$ cat src/rtl/keccak_round_ctrl.sv
// Round sequencer for one Keccak-f[1600] permutation: accepts a request, steps the
// round-constant address UR rounds per cycle, then holds the result until consumed.
module keccak_round_ctrl #(
   parameter int UR    = 1,
   parameter int CNT_W = 16
) (
   input  logic             clk,
   input  logic             rst,
   input  logic             in_valid,
   output logic             in_ready,
   output logic             load_en,
   output logic [4:0]       rc_addr,
   output logic             round_en,
   output logic             last_round,
   output logic             out_valid,
   input  logic             out_ready,
   output logic             busy,
   output logic [CNT_W-1:0] perm_cnt
);

   typedef enum logic [1:0] {
      IDLE  = 2'd0,
      ROUND = 2'd1,
      HOLD  = 2'd2
   } state_e;

   localparam logic [4:0]       RC_STEP = 5'(UR);
   localparam logic [4:0]       RC_LAST = 5'(24 - UR);
   localparam logic [CNT_W-1:0] CNT_ONE = {{(CNT_W-1){1'b0}}, 1'b1};
   localparam logic [CNT_W-1:0] CNT_MAX = {CNT_W{1'b1}};

   generate
      if (UR != 1 && UR != 2 && UR != 3 && UR != 4 &&
          UR != 6 && UR != 8 && UR != 12 && UR != 24) begin : g_bad_ur
         $error("keccak_round_ctrl: UR must divide 24");
      end
   endgenerate

   state_e           state_q, state_d;
   logic [4:0]       rc_addr_q, rc_addr_d;
   logic [CNT_W-1:0] perm_cnt_q, perm_cnt_d;
   logic             is_idle, is_round, is_hold, at_last;

   always_comb begin
      is_idle  = (state_q == IDLE);
      is_round = (state_q == ROUND);
      is_hold  = (state_q == HOLD);
      at_last  = (rc_addr_q == RC_LAST);
   end

   // Handshake outputs are masked during reset so nothing downstream acts on stale state.
   always_comb begin
      in_ready   = ~rst & is_idle;
      load_en    = ~rst & is_idle & in_valid;
      round_en   = ~rst & is_round;
      last_round = ~rst & is_round & at_last;
      out_valid  = ~rst & is_hold;
      busy       = is_round | is_hold;
      rc_addr    = rc_addr_q;
      perm_cnt   = perm_cnt_q;
   end

   always_comb begin
      state_d    = state_q;
      rc_addr_d  = rc_addr_q;
      perm_cnt_d = perm_cnt_q;
      unique case (state_q)
         IDLE: begin
            rc_addr_d = '0;
            if (in_valid) begin
               state_d = ROUND;
            end
         end
         ROUND: begin
            if (at_last) begin
               state_d   = HOLD;
               rc_addr_d = '0;
            end else begin
               rc_addr_d = rc_addr_q + RC_STEP;
            end
         end
         HOLD: begin
            if (out_ready) begin
               state_d = IDLE;
               if (perm_cnt_q != CNT_MAX) begin
                  perm_cnt_d = perm_cnt_q + CNT_ONE;
               end
            end
         end
         default: begin
            state_d   = IDLE;
            rc_addr_d = '0;
         end
      endcase
   end

   always_ff @(posedge clk) begin
      if (rst) begin
         state_q    <= IDLE;
         rc_addr_q  <= '0;
         perm_cnt_q <= '0;
      end else begin
         state_q    <= state_d;
         rc_addr_q  <= rc_addr_d;
         perm_cnt_q <= perm_cnt_d;
      end
   end

endmodule

$ cat config.mk
export PLATFORM = asap7
export DESIGN_NAME = keccak_round_ctrl
export DESIGN_NICKNAME = d
export VERILOG_FILES = /design/src/rtl/keccak_round_ctrl.sv
export SDC_FILE = /design/constraint.sdc
export NUM_CORES = 1
export LEC_CHECK = 0
export ABC_AREA = 1
export CELL_PAD_IN_SITES_DETAIL_PLACEMENT = 0
export CELL_PAD_IN_SITES_GLOBAL_PLACEMENT = 1
export CORE_ASPECT_RATIO = 1.75
export CORE_MARGIN = 3
export CORE_UTILIZATION = 48
export CORNER = BC
export CTS_CLUSTER_DIAMETER = 10
export DETAILED_ROUTE_END_ITERATION = 12
export DONT_BUFFER_PORTS = 1
export PLACE_DENSITY_LB_ADDON = 0.1
export SLEW_MARGIN = 20
export SYNTH_ARGS = -nofsm -noshare
export SYNTH_HDL_FRONTEND = slang
export SYNTH_SLANG_ARGS = --single-unit
$ cat constraint.sdc
# times in ps, capacitances in fF
create_clock -name clk -period 230 [get_ports clk]
set_input_delay 46 -clock clk [delete_from_list [all_inputs] [get_ports clk]]
set_output_delay 46 -clock clk [all_outputs]
set_load 1 [all_outputs]
; Word level (Yosys, flattened, before mapping)
; Index checks and enable logic that the tools add are counted.
[op_classes]
n_addsub = 2
n_eq_ne = 7
muxes = 6
bitwise = 7
n_reduce_logical = 3
[op_table]
columns = cell, count
row1 = "16-bit by 1-bit adder with 16-bit output, second input constant", 1
row2 = "16-bit != test, second input constant", 1
row3 = 5-bit case mux with 2 select lines, 1
row4 = 2-bit 2-to-1 mux, 3
row5 = 2-bit case mux with 3 select lines, 1
row6 = 3-bit AND reduction, 2
row7 = "5-bit by 1-bit adder with 5-bit output, second input constant", 1
row8 = 1-bit bitwise AND, 5
row9 = "5-bit equality test, second input constant", 1
row10 = 5-bit 2-to-1 mux, 1
row11 = "2-bit != test, second input constant", 2
row12 = "2-bit by 1-bit equality test with 1-bit output, second input constant", 1
row13 = "2-bit equality test, second input constant", 1
row14 = 2-bit logical NOT, 1
row15 = "2-bit by 1-bit != test with 1-bit output, second input constant", 1
row16 = 1-bit NOT, 1
row17 = 1-bit bitwise OR, 1
[word_totals]
reg_bits = 23
in_bits = 4
output_inout_bits = 27
wordCells = 28

; Logic depth before layout (Yosys ltp)
; Gate-level depths: netlist of the first run.
[logic_depth]
depth_word = 3
depth_mapped = 8
mapped_depth_nobuf = 8

; Worst setup path after synthesis of the first run
; Ideal clock, no wire load.
[synth_timing]
path_type = register to register
startpoint = register perm_cnt_q[6] (netlist: perm_cnt[6])
endpoint = register perm_cnt_q[6] (netlist: perm_cnt[6])
setup_ps = 15.4
t_arrival_ps = 167.2
t_required_ps = 214.6
slack_ps = 47.3
path_stages_with_launch = 8
n_path_buf = 0
period_less_slack_ps = 182.7
cell_sequence = DFFHQNx1 -> NOR2x2 -> NAND2x2 -> NOR2x2 -> NAND2x2 -> NAND2x1 -> AND2x2 -> NOR2x2
[synth_between]
elab_chain_cells = 2
elab_cells_between_ends = 3
classes_between = add/sub: 1 / eq/ne: 1 / reduce/logical: 1
[synth_lines]
columns = element, line_no
row1 = "start, declared", 41  ; logic [CNT_W-1:0] perm_cnt_q, perm_cnt_d;
row2 = "start signal, assigned", 105  ; perm_cnt_q <= perm_cnt_d;
row3 = "parallel branches: the longest is 2 deep, another holds 16-bit by 1-bit adder with 16-bit output", n/a
; Several ways; the timed one is not identified.
; A chain may end at the register's enable or synchronous reset.

; Worst setup path in the final report of the first run
[layout_timing]
startpoint = register state_q[0]
endpoint = output port last_round
[layout_between]
elab_chain_cells = 3
[layout_lines]
columns = element, line_no
row1 = "start, declared", 39  ; state_e state_q, state_d;
row2 = "start signal, assigned", 103  ; state_q <= state_d;
row3 = 2-bit by 1-bit equality test with 1-bit output, 46  ; is_round = (state_q == ROUND);
row4 = 1-bit bitwise AND, n/a
row5 = net round_en, 13  ; output logic round_en,
row6 = 1-bit bitwise AND, 56  ; last_round = ~rst & is_round & at_last;
row7 = "end, declared", 14  ; output logic last_round,
; The timed path passes the listed nets, and every way through them passes these cells.

==> results of run 1 <==
-- worst max-delay path, delay by kind of cell, from the launching register on --
family / cells / cell delay [ps]
buffers and inverters: 2 / 27
AND/OR/NAND/NOR: 2 / 43
flip-flops: 1 / 54
-- synthesized netlist by cell type, drive strengths merged (2+ instances only) --
| master | instances |
|---|---|
| NOR2 | 36 |
| INV | 33 |
| NAND2 | 28 |
| DFFHQN | 23 |
| AOI21 | 16 |
| AND2 | 10 |
| OAI21 | 9 |
| AND3 | 8 |
| AO21 | 7 |
| BUF | 5 |
| NOR3 | 3 |
| AO32 | 2 |
| NAND3 | 2 |
| OA21 | 2 |
| XOR2 | 2 |
-- cell families (layout without fill, tap and decap cells) --
kind of cell,Yosys count,count (layout)
xor gates and xnor gates,2,2
buffers and inverters,38,40
AOI/OAI and AO/OA,38,38
and+or+nand+nor,90,90
DFF,23,23
-- state kept, by name, indices dropped and copies added (netlist names) --
| signal | flops |
|---|---|
| rc_addr | 5 |
| state_q | 2 |
| perm_cnt | 16 |
-- power breakdown --
part,internal [mW],switching (mW),total [mW]
clock,0.0234,0.0484,0.0719
combinational,0.0116,0.0138,0.0255
sequential,0.158,0.00486,0.163
total,0.193,0.0671,0.260
-- per-stage QoR --
stage / hold slack, ps / total power, mW / utilization / area [sq um]
finish: 2.495 / 0.2600 / 0.5455 / 23.93
global route: 0.6644 / 0.2671 / 0.5455 / 23.93
CTS: 0.4105 / 0.2604 / 0.5439 / 23.85
detailed placement: 40.49 / 0.1946 / 0.5372 / 23.56
global placement: 39.28 / 0.1941 / 0.5372 / 23.56
floorplan: 38.21 / 0.1937 / - / 21.97
-- routing by layer --
layer | track usage | vias to the layer above | part of all wire
M1 | - | 599 | -
M2 | 0.05155 | 725 | 0.29
M3 | 0.07603 | 56 | 0.55
M4 | 0.02244 | 21 | 0.11
M5 | 0.01083 | 0 | 0.044
M6 | 0 | 0 | 0
M7 | 0 | - | 0
-- repair_timing --
| item | CTS | global route |
|---|---|---|
| setup buffers | 0 | 0 |
| endpoints found under the hold margin | 0 | 1 |
| hold buffers | 0 | 1 |
-- worst paths after layout --
path	start	to	slack, ps	depth (start not counted)
worst max-delay path	state_q[0]	last_round	23	4
worst min-delay path	rst	perm_cnt[14]	2	1
worst max register to register	perm_cnt[8]	perm_cnt[0]	39	7
worst min register to register	perm_cnt[15]	perm_cnt[15]	41	1
-- cell type report --
cell class | instances | area (sq um)
clock buffers | 4 | 0.2916
fillers | 267 | 19.93
inverters | 33 | 1.487
multi-input cells | 130 | 13.33
flip-flops and latches | 23 | 6.707
well taps | 64 | 1.866
repair buffers | 3 | 0.2479
==> impl_results.md, run 1 <==
- Die H: 14.95 microns
- MaxCap Viol Count: 0
- Wire length per cell: 1.782 microns
- Critical path class: reg2out
- Layout Nets: 198
- Distinct cell type count after synthesis: 25
- Cell Rows: 32
- GR Overflow Total: 0
- WL M4: 51 microns
- Clock Pin Slew Worst Setup and Hold Paths: 30 ps
- P per Cell Area: 10870 nW/um^2
- Area share of and/or/nand/nor cells after synthesis: 0.4001
- Adder-cell share of the synthesized area: 0
- Crit-path cells: INVx1 -> AND3x1 -> INVx1 -> NOR2x1
- Top post-synthesis cells by area: DFFHQNx1, NOR2x1, NAND2x1
- IO Pins: 31
- Drt via density: 5.451
- Root buffer cell: BUFx2
- Fin worst setup slack: 22.76 ps
- CP arrival: 161 ps
- Via count: 1401
- Number of global-route vias before repair: 1382
- Cells after Synth: 191
- Final ANT Viol Nets: 0
- Top cell type's share of synthesized area: 0.3052
- Crit-path slowest cell: DFFHQNx1
- Core area: 43.86 sq um
- Share of post-route cells with drive strength above 1: 0.1813
- Status: finished clean
- CP required: 184 ps
- Leading cell types in the layout, fill and taps excluded: INVx1, NOR2x1, NAND2x1
- Ys async rst share: 0
- Max Clk Rate: 4.825 GHz
- ANT cells: 0
- Drt pass-1 iters: 4
- Final Skew: 3.226 ps
- Leakage Power: 13.02 nW
- Crit-path max cell delay: 54 ps
- Post-cts resize count: 0
- Placed Cells: 252
- Wire length on M3: 251 microns
- # H-tree levels: 1
- Final WL: 458 microns
- Total clock sinks: 23
- Drt drc: 0
- Largest net degree at the start of global routing: 16
- Post-synthesis cell area: 21.97 sq um
- Total die area: 166.2 sq um
- XOR/XNOR Fraction of Synth Area: 0.01460
- Pre-CTS WS: 39.25 ps
- Final min period: 207.2 ps
- Cell repeated most along the worst path: INVx1
- Mapped Nets: 195
- Worst-margin pin slew: 56.71 ps
- CTS tree: built
- Register bit total from synthesis: 23
- Area grow syn2layout: 8.892%
- # setup viols final: 0
- Die X: 11.11 microns
- CTS buffer count: 3
- Post-synthesis compound-gate area fraction: 0.1918
- Largest family of logic cells by synthesized area: simple AND/OR/NAND/NOR gates
- Synth area leader: DFFHQNx1
- Yosys warns: 1
- Mean Syn Cell Area: 0.1150 sq um
- Fin cells: 257
- RSZ-0062 raised after global routing: false
- First DRT Iteration DRCs: 38
- Final Hold Vio Count: 0
- Worst slew margin: 0.8228
- Crit. End Element: primary output
- Seq/Total Area, Yosys: 0.3052
- Slew Limit Fails: 0
- Final Cycle Share: 0.9010
- Worst-Skew Late Latency: 37 ps
- Critical Path Fanout Max: 6
- Max clock buf depth: 2
- GRT Util Overall: 0.03338
- Post-DP HPWL: 393.8 microns
- Worst hold path type: in2reg
- Wl on M2: 134 microns
- GPL Wtd Cong: 0.4851
- First-pass GRT wire length: 707 microns
- IO buf count: 0
- Synth Flop Type: DFFHQNx1
- Worst ir drop on vdd: 4.950 mV
- CP Launch Type: flip-flop
- Starting Density: 0.5010
- TNS Setup: 0 ps
(Power assumes the default switching activity.)
==> inputs of run 2 (changes only) <==
- CORE_UTILIZATION: 48 -> 45
==> run 2 against run 1 <==
Worst hold slack got worse by 0.45 ps. Clock power rose by 36%. Sequential share of layout area fell by 0.35 points. Clock skew rose by 0.96 ps. Maximum frequency fell by 0.98%. Combinational power rose by 2%. Setup slack got worse by 2.1 ps. First-iteration DRC count fell by 5.3%. Routed wire length rose by 6.6%.
==> impl_results.md, run 2 (synthesis results as in run 1) <==
- Final WL: 488 microns (+6.6%)
- Leading cell types in the layout, fill and taps excluded: INVx1, NOR2x1, NAND2x1
- Die X: 11.28 microns (+1.5%)
- RSZ-0062 raised after global routing: false
- Die H: 15.24 microns (+2.0%)
- # H-tree levels: 1 (unchanged)
- Wl on M2: 137 microns (+2.2%)
- Final Skew: 4.189 ps (+0.9634 ps)
- TNS Setup: 0 ps (unchanged)
- Worst hold slack: 2.048 ps (-0.4472 ps)
- Total die area: 172.0 sq um (+3.5%)
- CP Launch Type: flip-flop
- Crit. End Element: primary output
- Setup Buffers After CTS: 0 (unchanged)
- Switching pwr: 69.10 uW (+3.0%)
- CP top delay family: simple AND/OR/NAND/NOR gates
- First-pass GRT wire length: 765 microns (+8.2%)
- Worst-margin pin slew: 54.10 ps (-2.610 ps)
- Comb power frac: 0.091 (-0.007)
- Wire length on M3: 270 microns (+7.6%)
- WL M4: 62 microns (+22%)
- Final Instance Area: 24.23 sq um (+1.3%)
- CP arrival: 163 ps (+2 ps)
- Clock Pin Slew Worst Setup and Hold Paths: 32 ps (about the same)
- CTS tree: built
- Cell Rows: 33 (+3.1%)
- Final Cycle Share: 0.9100 (+0.008936)
- Area grow syn2layout: 10.29%
- Drt drc: 0 (unchanged)
- Final ANT Viol Nets: 0 (unchanged)
- Worst ir drop on vdd: 7.093 mV (+43%)
- Cell internal pwr: 217.2 uW (+13%)
- Core area: 46.67 sq um (+6.4%)
- Max Clk Rate: 4.778 GHz (-0.98%)
- Critical path class: reg2out
- # setup viols final: 0 (unchanged)
- Largest net degree at the start of global routing: 14 (-2)
- Max clock buf depth: 2 (unchanged)
- Total clock sinks: 23 (unchanged)
- IO Pins: 31 (unchanged)
- Final min period: 209.3 ps (+2.055 ps)
- Root buffer cell: BUFx2
- Worst slew margin: 0.8309 (+0.008157)
- Post-cts resize count: 0 (unchanged)
- ANT cells: 0 (unchanged)
- Crit-path max cell delay: 48 ps (-6 ps)
- Crit-path slowest cell: DFFHQNx1
- P per Cell Area: 11820 nW/um^2 (+8.7%)
- Wire length per cell: 1.877 microns (+5.3%)
- CP required: 184 ps (about the same)
- Drt pass-1 iters: 3 (-1)
- Switching Share: 0.2413 (-0.01681)
- GPL Wtd Cong: 0.4884 (+0.68%)
- Slew Limit Fails: 0 (unchanged)
- Share of post-route cells with drive strength above 1: 0.1856 (+0.004220)
- Worst hold path type: in2reg
- Post-DP HPWL: 416.4 microns (+5.7%)
- Starting Density: 0.4708 (-0.03021)
- Via count: 1457 (+4.0%)
- GR Overflow Total: 0 (unchanged)
- First DRT Iteration DRCs: 36 (-5.3%)
- Hold Buf Count CTS: 1 (+1)
- Number of global-route vias before repair: 1462 (+5.8%)
- Filler instances: 274 (+2.6%)
- Cell repeated most along the worst path: NOR2x1
- GRT Util Overall: 0.03589 (+0.002509)
- Register share of total power: 0.568 (-0.058)
- Crit-path cells: NOR2x1 -> NAND2x1 -> NOR2x1 -> NAND2x1 -> NOR2x1
- Clock network power share: 0.340 (+0.064)
- CTS buffer count: 3 (unchanged)
- Post-DP Area: 23.71 sq um (+0.62%)
- Status: finished clean
- MaxCap Viol Count: 0 (unchanged)
- Worst-Skew Late Latency: 38 ps (+2 ps)
- Max FFs per register: 16 (unchanged)
- CP bufs+invs: 0 (-2)
- Critical Path Fanout Max: 4 (-2)
- Leakage Power: 13.27 nW (+1.9%)
- Layout Nets: 199 (+0.51%)
- Final Hold Vio Count: 0 (unchanged)
- IO buf count: 0 (unchanged)
- Drt via density: 5.604 (+2.8%)
[run 2: cell types whose count changed in the layout (fill, tap and decap cells not counted), sizes merged]
cell  previous run  this run
BUF              7         8
[run 2: worst register-to-register path: cells and delay by family, from the launching register on]
family / cells / stage delay [ps]
AOI/OAI and AO/OA: 3 / 41
buffers and inverters: 1 / 24
DFF: 1 / 56
and+or+nand+nor: 3 / 63
[run 2: final timing paths]
kind / start / end / slack (ps) / cells after the start
worst max-delay path: rc_addr[0] / last_round / 21 / 5
worst min-delay path: rst / perm_cnt[7] / 2 / 1
worst max register to register: perm_cnt[12] / perm_cnt[0] / 39 / 7
worst min register to register: perm_cnt[15] / perm_cnt[15] / 41 / 1
[run 2: power by group through the flow]
stage / Combinational, mW / Clock, mW / Sequential, mW
floorplan: 0.0254 / 0 / 0.168
detailed placement: 0.0262 / 0 / 0.169
CTS: 0.0268 / 0.0987 / 0.163
global route: 0.0279 / 0.103 / 0.163
global placement: 0.0258 / 0 / 0.169
finish: 0.0261 / 0.0975 / 0.163
[run 2: layer usage]
metal / part of all wire / vias to the layer above / track usage
M7: 0 / - / 0
M6: 0 / 0 / 0
M5: 0.035 / 0 / 0.01048
M4: 0.13 / 18 / 0.02409
M3: 0.55 / 56 / 0.08307
M2: 0.28 / 782 / 0.05509
M1: - / 601 / -
[run 2: through the flow]
step                      power (mW)  setup WS [ps]    util  instances
after floorplan               0.1937          47.34       -        191
after detailed placement      0.1948          37.80  0.5080        255
after CTS                     0.2882          17.63  0.5192        260
after global placement        0.1945          39.76  0.5080        255
after global routing          0.2936          11.40  0.5192        260
final                         0.2864          20.71  0.5192        260
[run 2: area by class of cell]
class / instances / area [sq um] / area share
Timing Repair Buffer: 4 / 0.3353 / 0.01384
Clock buffer: 4 / 0.4520 / 0.01865
Multi-Input combinational cell: 130 / 13.33 / 0.5499
Tap cell: 66 / 1.925 / 0.07942
Sequential cell: 23 / 6.707 / 0.2768
Inverter: 33 / 1.487 / 0.06137
==> inputs of run 3 (changes only) <==
- REMOVE_ABC_BUFFERS: unset -> 1
==> run 3 against run 2 <==
Die area unchanged. Utilization down 0.34 points. Non-clock buffer count did not move. Clock skew shrank 1.1 ps. Global-route usage fell by 0.31 points. Cell area is 0.66% lower. Clock power shrank 27%. Clock-buffer cell count did not move. Flip-flop and latch count unchanged. Largest cell class unchanged. Critical path depth is the same. Critical endpoint unchanged. Sequential share of layout area grew 0.18 points. Register-to-register slack worse by 12 ps.
==> impl_results.md, run 3 (synthesis results as in run 1) <==
- Number of global-route vias before repair: 1399 (-4.3%)
- Final Hold Vio Count: 0 (unchanged)
- Final ANT Viol Nets: 0 (unchanged)
- Final WL: 458 microns (-6.1%)
- Setup Buffers After CTS: 0 (unchanged)
- # H-tree levels: 1 (unchanged)
- Max Clk Rate: 4.779 GHz (about the same)
- Worst slew margin: 0.8309 (about the same)
- Total clock sinks: 23 (unchanged)
- Post-DP HPWL: 390.1 microns (-6.3%)
- CP required: 184 ps (about the same)
- CP Launch Type: flip-flop
- P per Cell Area: 10780 nW/um^2 (-8.7%)
- Wire length on M3: 238 microns (-12%)
- GRT Util Overall: 0.03281 (-0.003077)
- Wire length per cell: 1.762 microns (-6.1%)
- Hold wc startpoint: rst
- Total die area: 172.0 sq um (unchanged)
- Leakage Power: 13.14 nW (-1.0%)
- First DRT Iteration DRCs: 6 (-83%)
- Register share of total power: 0.627 (+0.059)
- Cell Rows: 33 (unchanged)
- Slew Limit Fails: 0 (unchanged)
- Root buffer cell: BUFx2
- Max clock buf depth: 2 (unchanged)
- MaxCap Viol Count: 0 (unchanged)
- Final min period: 209.3 ps (-0.03330 ps)
- # setup viols final: 0 (unchanged)
- Worst setup path startpoint: rc_addr[0]
- Worst-Skew Late Latency: 36 ps (-2 ps)
- Max FFs per register: 16 (unchanged)
- Comb power frac: 0.101 (+0.010)
- IO Pins: 31 (unchanged)
- Clock Pin Slew Worst Setup and Hold Paths: 29 ps (-2 ps)
- Core area: 46.67 sq um (unchanged)
- RSZ-0062 raised after global routing: false
- Status: finished clean
- Worst hold path type: in2reg
- Critical Path Fanout Max: 4 (unchanged)
- Layout Nets: 199 (unchanged)
- CP arrival: 163 ps (about the same)
- ANT cells: 0 (unchanged)
- Leading cell types in the layout, fill and taps excluded: INVx1, NOR2x1, NAND2x1
- Starting Density: 0.4708 (unchanged)
- Fin cells: 260 (unchanged)
- Switching pwr: 66.39 uW (-3.9%)
- Final Skew: 3.072 ps (-1.117 ps)
- Switching Share: 0.2558 (+0.01445)
- Fin worst setup slack: 20.74 ps (+0.03330 ps)
- Pre-CTS WS: 25.79 ps (-12.02 ps)
- Cell internal pwr: 193.2 uW (-11%)
- Placed Cells: 255 (unchanged)
- Largest net degree at the start of global routing: 14 (unchanged)
- Clock network power share: 0.273 (-0.067)
- Crit. End Element: primary output
- Drt drc: 0 (unchanged)
- Critical path class: reg2out
- Share of post-route cells with drive strength above 1: 0.1856 (unchanged)
- CTS tree: built
- Origin of the critical flop-to-flop path: perm_cnt[6]
- IO buf count: 0 (unchanged)
- Drt via density: 5.446 (-2.8%)
- GPL Wtd Cong: 0.4941 (+1.2%)
- Drt pass-1 iters: 2 (-1)
- CTS buffer count: 3 (unchanged)
- Worst ir drop on vdd: 4.231 mV (-40%)
- GR Overflow Total: 0 (unchanged)
- Final Cycle Share: 0.9098 (about the same)
- TNS Setup: 0 ps (unchanged)
- Wl on M2: 135 microns (-1.5%)
- WL M4: 62 microns (unchanged)
- Worst-margin pin slew: 54.11 ps (+0.01166 ps)
- Die X: 11.28 microns (unchanged)
- First-pass GRT wire length: 717 microns (-6.3%)
- Area grow syn2layout: 9.556%
- Die H: 15.24 microns (unchanged)
- Via count: 1416 (-2.8%)
run 3: metal layers:
layer	GRT usage	vias up	part of all wire
M7	0	-	0
M6	0	0	0
M5	0.01094	0	0.048
M4	0.02362	19	0.14
M3	0.07178	58	0.52
M2	0.05273	738	0.29
M1	-	601	-
run 3: cell type report:
type                            count  area (sq um)
Tap cell                           66         1.925
Multi-Input combinational cell    130         13.33
Sequential cell                    23         6.707
Clock buffer                        4        0.2916
Inverter                           33         1.487
Timing Repair Buffer                4        0.3353
Fill cell                         267         22.60
run 3: path summary, 6_finish.rpt:
kind | end | slack (ps) | cells after the start
hold / removal | perm_cnt[14] | 1 | 1
setup / recovery | last_round | 21 | 5
hold reg to reg | perm_cnt[15] | 41 | 1
setup reg to reg | perm_cnt[0] | 27 | 7
run 3: through the flow:
| step | hold WS (ps) | util | instance area [sq um] | total power [mW] |
|---|---|---|---|---|
| after floorplan | 37.83 | - | 21.52 | 0.1909 |
| after global placement | 40.25 | 0.5080 | 23.71 | 0.1944 |
| after detailed placement | 40.42 | 0.5080 | 23.71 | 0.1947 |
| after CTS | 0.6485 | 0.5142 | 24.00 | 0.2611 |
| after global routing | 0.02083 | 0.5158 | 24.07 | 0.2667 |
| final | 1.372 | 0.5158 | 24.07 | 0.2596 |
run 3: repair_timing:
action	4_1_cts	5_1_grt
endpoints found under the hold margin	0	2
hold buffers	0	1
gates resized for setup	0	0
run 3: critical path, cell delays in order (launching register included):
cell and delay [ps]:
DFFHQNx1 47, NOR2x1 18, NAND2x1 20, NOR2x1 12, NAND2x1 14, NOR2x1 14
run 3: power by group through the flow:
| stage | combinational, mW | sequential (mW) | clock (mW) |
|---|---|---|---|
| after floorplan | 0.0227 | 0.168 | 0 |
| after global placement | 0.0257 | 0.169 | 0 |
| after detailed placement | 0.0259 | 0.169 | 0 |
| after CTS | 0.0261 | 0.163 | 0.0723 |
| after global routing | 0.0281 | 0.163 | 0.0755 |
| final | 0.0261 | 0.163 | 0.0708 |
